Note: the PDK is modified. The flow below ran on IHP SG13G2 with a modified .lib file, in which the cells' delays, pin capacitances and power were randomly rescaled. The results are therefore not those of the original IHP SG13G2. The other PDK files (.lef, .gds, wire RC) are unchanged.

### config.mk
export PLATFORM = ihp-sg13g2
export DESIGN_NAME = ext_pipe
export DESIGN_NICKNAME = d
export VERILOG_FILES = /design/src/rtl/ext_pipe.sv
export SDC_FILE = /design/constraint.sdc
export NUM_CORES = 1
export LEC_CHECK = 0
export BUFFER_PORTS_ARGS = -buffer_cell sg13g2_buf_2
export CORE_MARGIN = 20
export CORE_UTILIZATION = 51
export CTS_CLUSTER_SIZE = 4
export DETAILED_ROUTE_END_ITERATION = 16
export GPL_TIMING_DRIVEN = 0
export LIB_FILES = /design/modified/sg13g2_stdcell_typ_1p20V_25C.lib
export PLACE_DENSITY = 0.93
export RECOVER_POWER = 50
export REMOVE_ABC_BUFFERS = 1
export SLEW_MARGIN = 20
export SYNTH_ARGS = -nofsm -noshare
export SYNTH_HDL_FRONTEND = slang
export SYNTH_SLANG_ARGS = --single-unit
### constraint.sdc
create_clock -name clk -period 1.6 [get_ports clk]
set_input_delay 0.16 -clock clk [delete_from_list [all_inputs] [get_ports clk]]
set_output_delay 0.16 -clock clk [all_outputs]
set_load 0.05 [all_outputs]
### src/rtl/ext_pipe.sv
`default_nettype none
// ============================================================
// ext_pipe : immediate extender behind STAGES elastic slices
// Rev 1.0
// ============================================================
module ext_pipe #(
  parameter int DATA_W  = 32,
  parameter int IMM_W   = 16,
  parameter int SHAMT_W = 5,
  parameter int STAGES  = 1,
  parameter int CNT_W   = 8
) (
  input  logic               clk,
  input  logic               rst_n,
  input  logic               in_valid,
  output logic               in_ready,
  input  logic [IMM_W-1:0]   i_imm,
  input  logic [SHAMT_W-1:0] i_shamt,
  input  logic [2:0]         ext_op,
  input  logic               flush,
  output logic               out_valid,
  input  logic               out_ready,
  output logic [DATA_W-1:0]  ext_out,
  output logic               out_err,
  output logic [CNT_W-1:0]   err_cnt
);

  localparam logic [2:0] c_OP_SEXT   = 3'b000;
  localparam logic [2:0] c_OP_ZEXT   = 3'b001;
  localparam logic [2:0] c_OP_SHAMT  = 3'b010;
  localparam logic [2:0] c_OP_UPPER  = 3'b011;
  localparam logic [2:0] c_OP_BRANCH = 3'b100;

  logic [DATA_W-1:0] w_sext;
  logic [DATA_W-1:0] w_ext;
  logic              w_illegal;
  logic              w_accept;
  logic [STAGES-1:0] w_valid;
  logic [STAGES-1:0] w_err;
  logic [STAGES-1:0] w_ready;
  logic [DATA_W-1:0] w_data [STAGES];
  logic [CNT_W-1:0]  r_err_cnt;

  assign w_sext = {{(DATA_W-IMM_W){i_imm[IMM_W-1]}}, i_imm};

  always_comb begin
    w_ext     = '0;
    w_illegal = 1'b0;
    case (ext_op)
      c_OP_SEXT:   w_ext = w_sext;
      c_OP_ZEXT:   w_ext = {{(DATA_W-IMM_W){1'b0}}, i_imm};
      c_OP_SHAMT:  w_ext = {{(DATA_W-SHAMT_W){1'b0}}, i_shamt};
      c_OP_UPPER:  w_ext = {i_imm, {(DATA_W-IMM_W){1'b0}}};
      c_OP_BRANCH: w_ext = w_sext << 2;
      default:     w_illegal = 1'b1;
    endcase
  end

  assign in_ready = !flush && w_ready[0];
  assign w_accept = in_valid && in_ready;

  for (genvar k = 0; k < STAGES; k++) begin : g_slice
    logic              r_v;
    logic              r_e;
    logic [DATA_W-1:0] r_d;
    logic              w_src_v;
    logic              w_src_e;
    logic [DATA_W-1:0] w_src_d;

    if (k == 0) begin : g_head
      assign w_src_v = w_accept;
      assign w_src_e = w_illegal;
      assign w_src_d = w_ext;
    end else begin : g_body
      assign w_src_v = w_valid[k-1];
      assign w_src_e = w_err[k-1];
      assign w_src_d = w_data[k-1];
    end

    // A slice can load unless it and every slice downstream of it is full and the consumer stalls.
    assign w_ready[k] = out_ready || !(&w_valid[STAGES-1:k]);

    always_ff @(posedge clk or negedge rst_n) begin
      if (!rst_n) begin
        r_v <= 1'b0;
        r_e <= 1'b0;
        r_d <= '0;
      end else begin
        if (flush)
          r_v <= 1'b0;
        else if (w_ready[k])
          r_v <= w_src_v;
        if (w_ready[k] && w_src_v) begin
          r_d <= w_src_d;
          r_e <= w_src_e;
        end
      end
    end

    assign w_valid[k] = r_v;
    assign w_err[k]   = r_e;
    assign w_data[k]  = r_d;
  end

  always_ff @(posedge clk or negedge rst_n) begin
    if (!rst_n)
      r_err_cnt <= '0;
    else if (w_accept && w_illegal && (r_err_cnt != '1))
      r_err_cnt <= r_err_cnt + CNT_W'(1);
  end

  assign out_valid = w_valid[STAGES-1];
  assign ext_out   = w_data[STAGES-1];
  assign out_err   = w_err[STAGES-1];
  assign err_cnt   = r_err_cnt;

endmodule
`default_nettype wire

### ihp-sg13g2_excerpts/config.mk
# From ihp-sg13g2/config.mk (excerpt)
# A value set with ?= is a default, which the design's own settings replace.
export DONT_USE_CELLS += \
sg13g2_lgcp_1 \
sg13g2_sighold \
sg13g2_slgcp_1 \
sg13g2_dfrbp_2
export IO_PLACER_V ?= Metal2
export IO_PLACER_H ?= Metal3
export CORE_MARGIN ?= 17.5
export PLACE_DENSITY ?= 0.65
export MIN_ROUTING_LAYER    ?= Metal2
export MAX_ROUTING_LAYER    ?= Metal5
### ihp-sg13g2_excerpts/tech.lef
# From ihp-sg13g2/lef/sg13g2_tech.lef (excerpt)
LAYER Metal1
  TYPE ROUTING ;
  DIRECTION HORIZONTAL ;
  PITCH 0.42 ;
  WIDTH 0.16 ;
END Metal1
LAYER Metal2
  TYPE ROUTING ;
  DIRECTION VERTICAL ;
  PITCH 0.48 ;
  WIDTH 0.20 ;
END Metal2
LAYER Metal3
  TYPE ROUTING ;
  DIRECTION HORIZONTAL ;
  PITCH 0.42 ;
  WIDTH 0.20 ;
END Metal3
LAYER Metal4
  TYPE ROUTING ;
  DIRECTION VERTICAL ;
  PITCH 0.48 ;
  WIDTH 0.20 ;
END Metal4
LAYER Metal5
  TYPE ROUTING ;
  DIRECTION HORIZONTAL ;
  PITCH 0.42 ;
  WIDTH 0.20 ;
END Metal5
# From ihp-sg13g2/lef/sg13g2_stdcell.lef (excerpt)
SITE CoreSite
  CLASS CORE ;
  SIZE 0.48 BY 3.78 ;
END CoreSite
### ihp-sg13g2_excerpts/setRC.tcl
# From ihp-sg13g2/setRC.tcl (excerpt)
# kohm/um and pF/um, for estimates until the routed wires are extracted.
set_layer_rc -layer Metal2 -resistance 2.53519E-03 -capacitance 1.69121E-04
set_layer_rc -layer Metal3 -resistance 1.54329E-03 -capacitance 1.82832E-04
set_layer_rc -layer Metal4 -resistance 6.31424E-04 -capacitance 1.66454E-04
set_layer_rc -layer Metal5 -resistance 6.84051E-04 -capacitance 8.57431E-05
set_wire_rc -signal -resistance 2.07259E-03 -capacitance 1.73072E-04
set_wire_rc -clock -resistance 2.48603E-03 -capacitance 1.44812E-04
### ihp-sg13g2_excerpts/modified/cells.lib
/* modified .lib: these are not the original PDK's values */
/* Excerpt of the modified library that the flow read. Cells: for some kinds of gate, the type with
   the most total area after synthesis of the first run. Some cells of the worst setup path after
   synthesis of the first run are included. Some of that path's arcs have their delay table, with
   only the index points near the path's slews and loads. The other tables are samples, cut to their
   first index points. Other cells, attributes and tables are omitted. */
/* /design/modified/sg13g2_stdcell_typ_1p20V_25C.lib (modified) */
library (sg13g2_stdcell_typ_1p20V_25C) {
  delay_model : table_lookup;
  capacitive_load_unit (1,pf);
  leakage_power_unit : "1pW";
  time_unit : "1ns";
  voltage_unit : "1V";
  nom_voltage : 1.2;
  power_lut_template (POWER_7x7ds1) {
    variable_1 : input_transition_time;
    variable_2 : total_output_net_capacitance;
  }
  lu_table_template (TIMING_DELAY_7x7ds1) {
    variable_1 : input_net_transition;
    variable_2 : total_output_net_capacitance;
  }
  power_lut_template (passive_POWER_7x1ds1) {
    variable_1 : input_transition_time;
  }
  cell (sg13g2_a21oi_1) {
    area : 9.072;
    cell_leakage_power : 101.885;
    pin (Y) {
      direction : "output";
      function : "!((A1*A2)+B1)";
      timing () {
        related_pin : "A1";
        timing_sense : negative_unate;
        timing_type : combinational;
        cell_rise (TIMING_DELAY_7x7ds1) {
          index_1 ("0.0186, 0.0966, 0.174");
          index_2 ("0.001, 0.0234, 0.039");
          values ( \
            "0.0534776, 0.203721, 0.306359", \
            "0.0828185, 0.240725, 0.343846", \
            "0.0988797, 0.271835, 0.376268" \
          );
        }
      }
      internal_power () {
        related_pin : "B1";
        rise_power (POWER_7x7ds1) {
          index_1 ("0.0186, 0.0966");
          index_2 ("0.001, 0.0234, 0.039");
          values ( \
            "0.00235911, 0.00282981, 0.00278639", \
            "0.00229658, 0.00256801, 0.00261854" \
          );
        }
      }
    }
    pin (A1) {
      direction : "input";
      capacitance : 0.00298378;
      rise_capacitance : 0.00295606;
      fall_capacitance : 0.0030115;
    }
    pin (A2) {
      direction : "input";
      capacitance : 0.003019;
      rise_capacitance : 0.00306486;
      fall_capacitance : 0.00297313;
    }
    pin (B1) {
      direction : "input";
      capacitance : 0.00284951;
      rise_capacitance : 0.00291931;
      fall_capacitance : 0.00277971;
    }
  }
  cell (sg13g2_and2_1) {
    area : 9.072;
    cell_leakage_power : 86.6943;
    pin (X) {
      direction : "output";
      function : "(A*B)";
      timing () {
        related_pin : "A";
        timing_sense : positive_unate;
        timing_type : combinational;
        cell_rise (TIMING_DELAY_7x7ds1) {
          index_1 ("0.0186, 0.0966");
          index_2 ("0.001, 0.0234");
          values ( \
            "0.0623196, 0.126977", \
            "0.092578, 0.15815" \
          );
        }
      }
    }
    pin (A) {
      direction : "input";
      capacitance : 0.00241543;
      rise_capacitance : 0.00241715;
      fall_capacitance : 0.0024137;
    }
    pin (B) {
      direction : "input";
      capacitance : 0.00240931;
      rise_capacitance : 0.00246002;
      fall_capacitance : 0.0023586;
    }
  }
  cell (sg13g2_buf_2) {
    area : 9.072;
    cell_leakage_power : 85.3261;
    pin (X) {
      direction : "output";
      function : "A";
      timing () {
        related_pin : "A";
        timing_sense : positive_unate;
        timing_type : combinational;
        cell_rise (TIMING_DELAY_7x7ds1) {
          index_1 ("0.0186, 0.0966, 0.174");
          index_2 ("0.001, 0.0468");
          values ( \
            "0.0869059, 0.195613", \
            "0.144938, 0.255321", \
            "0.182486, 0.295165" \
          );
        }
      }
    }
    pin (A) {
      direction : "input";
      capacitance : 0.00364077;
      rise_capacitance : 0.00370157;
      fall_capacitance : 0.00357997;
    }
  }
  cell (sg13g2_dfrbpq_1) {
    area : 48.9888;
    cell_leakage_power : 423.728;
    pin (Q) {
      direction : "output";
      function : "IQ";
      timing () {
        related_pin : "CLK";
        timing_sense : non_unate;
        timing_type : rising_edge;
        cell_fall (TIMING_DELAY_7x7ds1) {
          index_1 ("0.0186, 0.0966");
          index_2 ("0.039, 0.0648, 0.108");
          values ( \
            "0.275416, 0.339971, 0.447992", \
            "0.318211, 0.382732, 0.490583" \
          );
        }
      }
    }
    pin (CLK) {
      direction : "input";
      capacitance : 0.00373907;
      rise_capacitance : 0.00400862;
      fall_capacitance : 0.00342459;
      internal_power () {
        rise_power (passive_POWER_7x1ds1) {
          index_1 ("0.0186, 0.0966");
          values ( \
            "0.0134771, 0.0130058" \
          );
        }
      }
    }
    pin (D) {
      direction : "input";
      capacitance : 0.00191649;
      rise_capacitance : 0.00190287;
      fall_capacitance : 0.00193012;
    }
    pin (RESET_B) {
      direction : "input";
      capacitance : 0.00686699;
      rise_capacitance : 0.0068804;
      fall_capacitance : 0.00685581;
    }
    ff (IQ,IQN) {
      clear : "RESET_B'";
      clocked_on : "CLK";
      next_state : "D";
    }
  }
  cell (sg13g2_inv_1) {
    area : 5.4432;
    cell_leakage_power : 47.8824;
    pin (Y) {
      direction : "output";
      function : "!(A)";
      timing () {
        related_pin : "A";
        timing_sense : negative_unate;
        timing_type : combinational;
        cell_rise (TIMING_DELAY_7x7ds1) {
          index_1 ("0.0186, 0.0966");
          index_2 ("0.001, 0.0234, 0.039");
          values ( \
            "0.0193308, 0.0798031, 0.120449", \
            "0.0374434, 0.119736, 0.162001" \
          );
        }
      }
    }
    pin (A) {
      direction : "input";
      capacitance : 0.00375636;
      rise_capacitance : 0.00382415;
      fall_capacitance : 0.00368858;
    }
  }
  cell (sg13g2_mux2_1) {
    area : 18.144;
    cell_leakage_power : 165.047;
    pin (X) {
      direction : "output";
      function : "(!S*A0)+(S*A1)";
      timing () {
        related_pin : "A0";
        timing_sense : positive_unate;
        timing_type : combinational;
        cell_rise (TIMING_DELAY_7x7ds1) {
          index_1 ("0.0186, 0.0966, 0.174");
          index_2 ("0.001, 0.0234, 0.039");
          values ( \
            "0.0730967, 0.138437, 0.179507", \
            "0.105955, 0.171603, 0.212762", \
            "0.128315, 0.194789, 0.236081" \
          );
        }
      }
    }
    pin (A0) {
      direction : "input";
      capacitance : 0.00367033;
      rise_capacitance : 0.00372637;
      fall_capacitance : 0.00361427;
    }
    pin (A1) {
      direction : "input";
      capacitance : 0.00380769;
      rise_capacitance : 0.00386351;
      fall_capacitance : 0.00375186;
    }
    pin (S) {
      direction : "input";
      capacitance : 0.00666641;
      rise_capacitance : 0.0067275;
      fall_capacitance : 0.00660532;
    }
  }
  cell (sg13g2_nand2_1) {
    area : 7.2576;
    cell_leakage_power : 53.6221;
    pin (Y) {
      direction : "output";
      function : "!(A*B)";
      timing () {
        related_pin : "B";
        timing_sense : negative_unate;
        timing_type : combinational;
        cell_fall (TIMING_DELAY_7x7ds1) {
          index_1 ("0.6408, 1.263, 2.5074");
          index_2 ("0.001, 0.0234, 0.039");
          values ( \
            "0.175088, 0.490943, 0.631569", \
            "0.227079, 0.667721, 0.852645", \
            "0.303279, 0.910187, 1.17164" \
          );
        }
      }
    }
    pin (A) {
      direction : "input";
      capacitance : 0.00363627;
      rise_capacitance : 0.00368883;
      fall_capacitance : 0.00358372;
    }
    pin (B) {
      direction : "input";
      capacitance : 0.00375243;
      rise_capacitance : 0.003901;
      fall_capacitance : 0.00360385;
    }
  }
  cell (sg13g2_nor2_1) {
    area : 7.2576;
    cell_leakage_power : 82.9235;
    pin (Y) {
      direction : "output";
      function : "!(A+B)";
      timing () {
        related_pin : "B";
        timing_sense : negative_unate;
        timing_type : combinational;
        cell_rise (TIMING_DELAY_7x7ds1) {
          index_1 ("0.0966, 0.174, 0.3294");
          index_2 ("0.039, 0.0648");
          values ( \
            "0.451807, 0.680923", \
            "0.505011, 0.734018", \
            "0.609538, 0.84583" \
          );
        }
      }
      internal_power () {
        related_pin : "B";
        rise_power (POWER_7x7ds1) {
          index_1 ("0.0186, 0.0966, 0.174");
          index_2 ("0.001, 0.0234");
          values ( \
            "0.00334937, 0.00397583", \
            "0.00322429, 0.00359603", \
            "0.00345534, 0.00356287" \
          );
        }
      }
    }
    pin (A) {
      direction : "input";
      capacitance : 0.00304068;
      rise_capacitance : 0.00301218;
      fall_capacitance : 0.00306918;
    }
    pin (B) {
      direction : "input";
      capacitance : 0.00291906;
      rise_capacitance : 0.00299277;
      fall_capacitance : 0.00284534;
    }
  }
  cell (sg13g2_nor2b_2) {
    area : 12.7008;
    pin (Y) {
      direction : "output";
      function : "!(A+!B_N)";
      timing () {
        related_pin : "B_N";
        timing_sense : positive_unate;
        timing_type : combinational;
        cell_fall (TIMING_DELAY_7x7ds1) {
          index_1 ("0.0966, 0.174, 0.3294");
          index_2 ("0.001, 0.0468");
          values ( \
            "0.164534, 0.25813", \
            "0.202482, 0.298229", \
            "0.257203, 0.357582" \
          );
        }
      }
    }
    pin (A) {
      direction : "input";
      capacitance : 0.00567165;
      rise_capacitance : 0.00582798;
      fall_capacitance : 0.00551533;
    }
    pin (B_N) {
      direction : "input";
      capacitance : 0.00268047;
      rise_capacitance : 0.00272502;
      fall_capacitance : 0.00263592;
    }
  }
  cell (sg13g2_o21ai_1) {
    area : 9.072;
    cell_leakage_power : 129.173;
    pin (Y) {
      direction : "output";
      function : "!((A1+A2)*B1)";
      timing () {
        related_pin : "A1";
        timing_sense : negative_unate;
        timing_type : combinational;
        cell_rise (TIMING_DELAY_7x7ds1) {
          index_1 ("0.174, 0.3294, 0.6408");
          index_2 ("0.001, 0.0234");
          values ( \
            "0.184492, 0.459699", \
            "0.227092, 0.541924", \
            "0.28684, 0.678833" \
          );
        }
      }
    }
    pin (A1) {
      direction : "input";
      capacitance : 0.0047876;
      rise_capacitance : 0.00491914;
      fall_capacitance : 0.00465607;
    }
    pin (A2) {
      direction : "input";
      capacitance : 0.00474365;
      rise_capacitance : 0.00500911;
      fall_capacitance : 0.0044782;
    }
    pin (B1) {
      direction : "input";
      capacitance : 0.00455767;
      rise_capacitance : 0.00468546;
      fall_capacitance : 0.00442989;
    }
  }
  cell (sg13g2_xor2_1) {
    area : 14.5152;
    cell_leakage_power : 149.702;
    pin (X) {
      direction : "output";
      function : "(A^B)";
      timing () {
        related_pin : "A";
        timing_sense : non_unate;
        timing_type : combinational;
        cell_rise (TIMING_DELAY_7x7ds1) {
          index_1 ("0.0186, 0.0966, 0.174");
          index_2 ("0.001, 0.0234");
          values ( \
            "0.087502, 0.284094", \
            "0.130136, 0.333413", \
            "0.156226, 0.374929" \
          );
        }
      }
    }
    pin (A) {
      direction : "input";
      capacitance : 0.00695178;
      rise_capacitance : 0.00703452;
      fall_capacitance : 0.00686902;
    }
    pin (B) {
      direction : "input";
      capacitance : 0.00621409;
      rise_capacitance : 0.00631229;
      fall_capacitance : 0.00611588;
    }
  }
}
The following results are with the modified .lib, not the original.
Yosys cells after proc, flatten, opt, wreduce, memory -nomap -nowiden --
Index checks and enable logic that the tools add are counted.
Operators by class: add/sub/neg operators 1, eq/ne operators 5, mux-type cells 4, reduce and logical (&&, ||, !) cells 11
Operators by type and width (count):
- 32-bit case mux with 5 select lines | 1
- 8-bit by 1-bit adder with 8-bit output (second input constant) | 1
- 8-bit inequality test (second input constant) | 1
- 3-bit by 2-bit == test with 1-bit output (second input constant) | 2
- 1-bit logical AND | 5
- 5-bit OR reduction | 1
- 3-bit by 1-bit == test with 1-bit output (second input constant) | 1
- 3-bit == test (second input constant) | 1
- 3-bit zero test | 1
- 1-bit 2-to-1 mux | 3
- 1-bit zero test | 2
- 2-bit nonzero test | 1
- 1-bit logical OR | 1
Word-level totals: register bits after elaboration 42, output and inout port bits 43, logic and storage cells 25

Longest topological paths before layout --
Gate-level depths: netlist of the first run.
word-level depth 6, gate-level depth with buffers 6, depth with buffers taken out 4

Worst setup path before layout of the first run --
No wires, ideal clock.
path type register to register, start point register g_slice[0].r_v (netlist: out_valid), end point register g_slice[0].r_d[31] (netlist: ext_out[31]), library setup time 0.168 ns, arrival time 1.626 ns, data required time 1.432 ns, slack -0.194 ns, cell stages (with the launch flop) 5, buffers on the path 0, clock period less this slack 1.794 ns, path through dfrbpq_1 > nor2b_2 > nor2_1 > nand2_1 > o21ai_1
On the way: longest elaborated chain between the ends 5
Ends and longest elaborated chain:
- start: declaration | RTL line 63 | logic r_v;
- start signal: assignment | RTL line 92 | r_v <= w_src_v;
- 1-bit zero test | RTL line 81 | assign w_ready[k] = out_ready || !(&w_valid[STAGES-1:k]);
- 1-bit logical OR | RTL line 81
- 1-bit logical AND | RTL line 59 | assign in_ready = !flush && w_ready[0];
- via in_ready | RTL line 16 | output logic in_ready,
- 1-bit logical AND | RTL line 60 | assign w_accept = in_valid && in_ready;
- 1-bit logical AND | RTL line 93 | if (w_ready[k] && w_src_v) begin
- end signal: assignment | RTL line 94 | r_d <= w_src_d;
- end: declaration | RTL line 65 | logic [DATA_W-1:0] r_d;
The timed path passes the listed nets, and every way through them passes these cells. A chain may end at the register's enable or synchronous reset.

Final worst setup path of the first run --
start point register r_err_cnt[3] (netlist: err_cnt[3]), end point register r_err_cnt[6] (netlist: err_cnt[6])
On the way: longest elaborated chain between the ends 2
Ends and longest elaborated chain:
- start: declaration | RTL line 42 | logic [CNT_W-1:0] r_err_cnt;
- start signal: assignment | RTL line 109 | r_err_cnt <= r_err_cnt + CNT_W'(1);
- parallel branches: the longest is 2 deep, another holds 8-bit by 1-bit adder with 8-bit output
Several ways; the timed one is not identified.

The excerpt's cells in the synthesized netlist of the first run --
Instances and area:
- dfrbpq_1 | count 42, total area 2057.5 um^2
- a21oi_1 | count 44, total area 399.2 um^2
- nor2_1 | count 35, total area 254.0 um^2
- mux2_1 | count 5, total area 90.7 um^2
- o21ai_1 | count 10, total area 90.7 um^2
- nand2_1 | count 7, total area 50.8 um^2
- buf_2 | count 5, total area 45.4 um^2
- and2_1 | count 3, total area 27.2 um^2
- inv_1 | count 3, total area 16.3 um^2
- xor2_1 | count 1, total area 14.5 um^2
- nor2b_2 | count 1, total area 12.7 um^2
- other types (13) | count 44, total area 478.4 um^2
- all cells | count 200, total area 3537.4 um^2

Worst setup path after synthesis of the first run, arc by arc --
No wires, ideal clock.
Start of the path: path type register to register, launch clock arrival 0.0000 ns
Arc by arc:
- dfrbpq_1 | pins CLK -> Q, edge in and out rise -> fall, input slew 0.0000 ns, load capacitance 0.0526 pF, arc delay 0.2993 ns
- nor2b_2 | pins B_N -> Y, edge in and out fall -> fall, input slew 0.1873 ns, load capacitance 0.0281 pF, arc delay 0.2640 ns
- nor2_1 | pins B -> Y, edge in and out fall -> rise, input slew 0.0986 ns, load capacitance 0.0539 pF, arc delay 0.5855 ns
- nand2_1 | pins B -> Y, edge in and out rise -> fall, input slew 0.6970 ns, load capacitance 0.0074 pF, arc delay 0.2731 ns
- o21ai_1 | pins A1 -> Y, edge in and out fall -> rise, input slew 0.2024 ns, load capacitance 0.0019 pF, arc delay 0.2036 ns
At the end point: arrival time 1.6256 ns, data required time 1.4318 ns, slack -0.1939 ns

The following results are with the modified .lib, not the original.
==> impl_metrics.json, run 1 <==
{
  "status": "completed",
  "totalWireLength_mm": 8.856,
  "p_seq_share_pct": 59.7,
  "overflow": 0,
  "stdcell_count": 311,
  "p_per_area_nw_per_um2": 745.7,
  "final_common_cell": "buf_2",
  "die_w_um": 123.3,
  "syn_inst": 200,
  "avgSynthCellArea_um2": 17.69,
  "p_int_uw": 2526,
  "antenna_left": 0,
  "globalplace.congestion": 0.5649,
  "cp.arrival_ns": 1.85,
  "ys_seq_area_share_pct": 58.16,
  "synthTopCellsByArea": "dfrbpq_1 (58%), a21oi_1 (11%), nor2_1 (7.2%)",
  "drt_pass1_iterations": 4,
  "grt_max_degree": 9,
  "start_util_pct": 53.67,
  "slew-limit-headroom_pct": 81.37,
  "crit_fanout": 4,
  "mostFrequentLayoutCells": "buf_2 (60), a21oi_1 (43), buf_1 (42)",
  "layout_min_cycle_time_ns": 1.574,
  "vdd_drop_max_v": 0.005340,
  "netlist.top_cell.by_area": "dfrbpq_1",
  "cp_top_family": "simple AND/OR/NAND/NOR gates",
  "wl_metal3_mm": 3.535,
  "drcViolationCount": 0,
  "leakage_uw": 0.09985,
  "cts_tree": "built",
  "min_path_type": "in -> reg",
  "path_clk_slew_ns": 0.08,
  "nNetsFinal": 336,
  "die_height_um": 123.3,
  "criticalPathCategory": "reg -> reg",
  "cts_buffers": 9,
  "hpwl_mm": 6.777,
  "boundaryPins": 72,
  "clock_latency_ns": 0.42,
  "ys_ff_latch": 42,
  "routed_via_density": 6.077,
  "worst_slew_pin_slew_ns": 0.4670,
  "skew_ns": 0.005947,
  "cts.htree.levels": 3,
  "core_area_um2": 6592,
  "die-area_um2": 15200,
  "combPwrFrac_pct": 22.9,
  "port_buffers": 71,
  "worstPathCellList": "nand4_1 -> nor4_2 -> buf_2 -> a21oi_1 -> nor2b_1",
  "synth_top_area_share_pct": 58.16,
  "worstPathRequired_ns": 1.88,
  "rsz0062_at_grt": "true",
  "drive_gt1_share_pct": 26.69,
  "max_freq_mhz": 635.5,
  "grt_pass1_vias": 1876,
  "p_switching_uw": 884.8,
  "cap_viol_max_count": 0,
  "fin_crit_sh_pct": 98.36,
  "yosys.cell_types.count": 24,
  "clockPowerShare_pct": 17.3,
  "crit_path_start_kind": "flop",
  "fillers": 323,
  "area.growth.synth_to_final_pct": 29.28,
  "critPathBufInv": 1,
  "tap_cells": 0,
  "wl_metal2_mm": 5.003,
  "end_kind": "flop",
  "syn_area_um2": 3538,
  "grt_pass1_wl_mm": 13.14,
  "crit_path_max_incr_delay_ns": 0.41,
  "slowest_stage": "nor4_2",
  "fanout_violations": 0,
  "grtUsageTotal_pct": 7.908,
  "cts.sinks": 42,
  "clockRootBuffer": "buf_4",
  "vias": 1890,
  "maxSlewViolCount": 0,
  "p_sw_share_pct": 25.94,
  "post_drt_wl_per_cell_um": 28.48,
  "holdWs_ns": 0.02199,
  "dp_cells": 284,
  "metal4WireLength_um": 317,
  "drtIter0Drc": 84,
  "ys_warn_count": 1,
  "n_antenna_cell": 0,
  "hold_viol": 0,
  "p_total_uw": 3411,
  "antenna_found_initial": 0,
  "max-clock-path-buffers": 2,
  "finalSetupViolations": 0,
  "row_count": 21
}
## routing by layer
metal | up-vias | share of wire, % | global-route usage [%]
Metal1 | 960 | - | -
Metal2 | 884 | 56 | 22.42
Metal4 | 0 | 3.6 | 0
Metal3 | 46 | 40 | 10.74
Metal5 | - | 0 | 0
## worst reg2reg max path: stages, from the launching register on
cell,delay [ns]
dfrbpq_2,0.25
nand4_1,0.30
nor4_2,0.41
buf_2,0.30
a21oi_1,0.09
nor2b_1,0.09
## per-stage QoR
step	setup TNS (ns)	worst slack, ns	utilization [%]	cell area [µm²]
floorplan	-12.31	-0.3785	-	3449
global placement	-21.37	-0.7180	62.10	4093
detailed placement	-6.811	-0.4361	64.74	4267
CTS	-0.005960	-0.005960	68.62	4523
global route	-0.2743	-0.08386	69.39	4574
finish	0	0.02631	69.39	4574
## kinds of logic after synthesis
kind of cell | Yosys count | share of synthesized area, %
compound gates | 72 | 19.42
simple gates | 64 | 15.34
flops | 42 | 58.16
buf+inv | 14 | 2.975
mux | 7 | 3.693
xor+xnor | 1 | 0.4103
## registers in the layout, indices dropped and copies added (netlist names)
register,cells
ext_out,32
err_cnt,8
out_valid,1
out_err,1
## worst paths after layout
kind / endpoint / slack, ns / cells past startpoint / start
max: err_cnt[6] / 0.03 / 5 / err_cnt[3]
min: ext_out[0] / 0.02 / 3 / i_shamt[0]
max reg2reg: err_cnt[6] / 0.03 / 5 / err_cnt[3]
min reg2reg: ext_out[3] / 0.37 / 1 / ext_out[3]
max in group asynchronous: err_cnt[0] / 0.67 / 3 / rst_n
min in group asynchronous: ext_out[6] / 0.31 / 2 / rst_n
## synth_stat cells
cell       n
nor2b_2    1
nor4_1     1
nor2_2     1
nor2_1    35
mux2_2     2
dfrbpq_1  42
and4_1     1
buf_1      6
mux2_1     5
a22oi_1   17
buf_2      5
nand2b_2   1
nor2b_1    6
xor2_1     1
nand3_1    2
a21oi_1   44
nor4_2     1
and2_1     3
nor3_1     1
inv_1      3
nand4_1    4
nand2_1    7
o21ai_1   10
a21o_1     1
## layout make-up
cell class	count	area, µm²	area share (%)
multi-input cells	144	1384	30.27
inverters	3	16.33	0.3570
clock buffers	9	130.6	2.856
repair buffers	107	945.3	20.67
flip-flops and latches	42	2065	45.14
clock inverters	6	32.66	0.7140
## power by group through the flow
| stage | registers, µW | clock network, µW | logic [µW] |
|---|---|---|---|
| 2_1_floorplan | 2350 | 0 | 178 |
| 3_3_place_gp | 2080 | 0 | 715 |
| 3_5_place_dp | 2090 | 0 | 738 |
| 4_1_cts | 2040 | 595 | 794 |
| 5_1_grt | 2050 | 637 | 826 |
| 6_report | 2040 | 591 | 782 |
## what timing repair did
item,4_1_cts,5_1_grt
gates resized for setup,6,10
hold buffers,1,2
gates cloned,0,0
setup buffers,8,1
endpoints found under the setup margin,9,16
pin swaps,2,3
endpoints found under the hold margin,1,2
Note: power is estimated with default switching activity, not from simulation.
==> run 2: changes to the inputs <==
- GPL_ROUTABILITY_DRIVEN: not set -> 0
- RECOVER_POWER: 50 -> not set
The following results are with the modified .lib, not the original.
==> run 2 against run 1 <==
Net effect:
- global-route usage stayed put
- fmax hardly changed
- sequential share of layout area is 0.32 points lower
- count of clock-buffer cells in the layout stayed put
- critical path depth is 1 higher
- non-clock buffer count stayed put
- wire length is 0.12% higher
==> impl_metrics.json, run 2 (same netlist as run 1, synthesis figures left out) <==
{
  "core_area_um2": 6592,
  "hold_viol": 0,
  "area.growth.synth_to_final_pct": 30.21,
  "path_clk_slew_ns": 0.08,
  "drive_gt1_share_pct": 32.48,
  "fanout_violations": 0,
  "worst_slew_pin_slew_ns": 0.4726,
  "post_drt_wl_per_cell_um": 28.51,
  "hpwl_mm": 6.777,
  "worstSetupStartpoint": "out_valid",
  "wl_metal3_mm": 3.533,
  "cap_viol_max_count": 0,
  "n_antenna_cell": 0,
  "final_common_cell": "buf_2",
  "place_ws_ns": -0.4361,
  "p_sw_share_pct": 25.83,
  "layout_min_cycle_time_ns": 1.573,
  "antenna_found_initial": 0,
  "rsz0062_at_grt": "true",
  "die-area_um2": 15200,
  "worstSetupEndpoint": "err_cnt[6]",
  "die_height_um": 123.3,
  "max-clock-path-buffers": 2,
  "grt_max_degree": 9,
  "grt_pass1_vias": 1876,
  "status": "completed",
  "p_switching_uw": 886.4,
  "cts.sinks": 42,
  "wl_metal2_mm": 4.991,
  "leakage_uw": 0.09998,
  "crit_path_start_kind": "flop",
  "metal4WireLength_um": 342,
  "drtIter0Drc": 82,
  "mostFrequentLayoutCells": "buf_2 (78), a21oi_1 (43), dfrbpq_1 (38)",
  "skew_ns": 0.006835,
  "p_per_area_nw_per_um2": 745.0,
  "vias": 1878,
  "largest_reg_flops": 32,
  "worst_slack_ns": 0.02743,
  "vdd_drop_max_v": 0.005022,
  "max_freq_mhz": 635.9,
  "grt_pass1_wl_mm": 13.14,
  "tap_cells": 0,
  "fin_crit_sh_pct": 98.29,
  "port_buffers": 71,
  "row_count": 21,
  "routed_via_density": 6.039,
  "slew-limit-headroom_pct": 81.15,
  "p_int_uw": 2546,
  "overflow": 0,
  "finalSetupViolations": 0,
  "die_w_um": 123.3,
  "fin_setup_tns_ns": 0,
  "cts_tree": "built",
  "boundaryPins": 72,
  "worstPathRequired_ns": 1.88,
  "min_path_type": "in -> reg",
  "crit_fanout": 5,
  "antenna_left": 0,
  "combPwrFrac_pct": 23.4,
  "cts.htree.levels": 3,
  "maxSlewViolCount": 0,
  "clockPowerShare_pct": 17.2,
  "p_seq_share_pct": 59.4,
  "clockRootBuffer": "buf_4",
  "r2r_cells": 6,
  "r2r-start": "out_valid",
  "reg2reg_slack_ns": 0.03,
  "criticalPathCategory": "reg -> reg",
  "cp.arrival_ns": 1.85,
  "clock_latency_ns": 0.41,
  "nNetsFinal": 336,
  "totalWireLength_mm": 8.867,
  "drt_pass1_iterations": 4,
  "grtUsageTotal_pct": 7.908,
  "start_util_pct": 53.67,
  "r2r-end": "err_cnt[6]",
  "cts_buffers": 9,
  "drcViolationCount": 0,
  "end_kind": "flop"
}
[run 2: power by group through the flow]
| stage | Sequential (µW) | Combinational [µW] | Clock [µW] |
|---|---|---|---|
| after floorplan | 2350 | 178 | 0 |
| after global placement | 2080 | 715 | 0 |
| final | 2040 | 803 | 591 |
| after global routing | 2050 | 844 | 637 |
| after CTS | 2040 | 794 | 595 |
| after detailed placement | 2090 | 738 | 0 |
[run 2: layer usage]
| metal | track usage (%) | part of all wire [%] |
|---|---|---|
| Metal4 | 0 | 3.9 |
| Metal3 | 10.74 | 40 |
| Metal5 | 0 | 0 |
| Metal2 | 22.42 | 56 |
[run 2: through the flow]
stage | instances | hold WS, ns | power, µW | instance area [µm²] | util (%)
floorplan | 189 | 0.2360 | 2526 | 3449 | -
global route | 311 | 0.01027 | 3529 | 4607 | 69.89
finish | 311 | 0.03329 | 3432 | 4607 | 69.89
global placement | 260 | 0.3401 | 2793 | 4093 | 62.10
detailed placement | 284 | 0.3419 | 2824 | 4267 | 64.74
CTS | 308 | 0.009780 | 3426 | 4523 | 68.62
[run 2: how the worst min path moves through the flow]
stage | from | end | depth (start not counted)
2_1_floorplan | flush | out_valid | 1
6_report | i_shamt[0] | ext_out[0] | 3
3_3_place_gp | ext_out[2] | ext_out[2] | 1
3_5_place_dp | ext_out[3] | ext_out[3] | 1
5_1_grt | i_shamt[0] | ext_out[0] | 3
4_1_cts | i_shamt[1] | ext_out[1] | 3
[run 2: repair_timing]
action | CTS | global route
setup buffers | 8 | 1
pin swaps | 2 | 3
hold buffers | 1 | 2
hold endpoints to repair | 1 | 2
cloned | 0 | 0
setup endpoints to repair | 9 | 16
gates resized for setup | 6 | 10
[run 2: area by class of cell]
cell class                      count  area (µm²)
Timing Repair Buffer              107       978.0
Multi-Input combinational cell    144        1384
Sequential cell                    42        2065
Fill cell                         315        1985
Clock inverter                      6       32.66
Clock buffer                        9       130.6
Inverter                            3       16.33
[run 2: critical path, stage by stage, from the launching register on]
cell and delay [ns]:
dfrbpq_1 0.23, nor2b_2 0.18, buf_8 0.16, nor4_2 0.38, buf_2 0.30, a21oi_1 0.09
nor2b_1 0.09
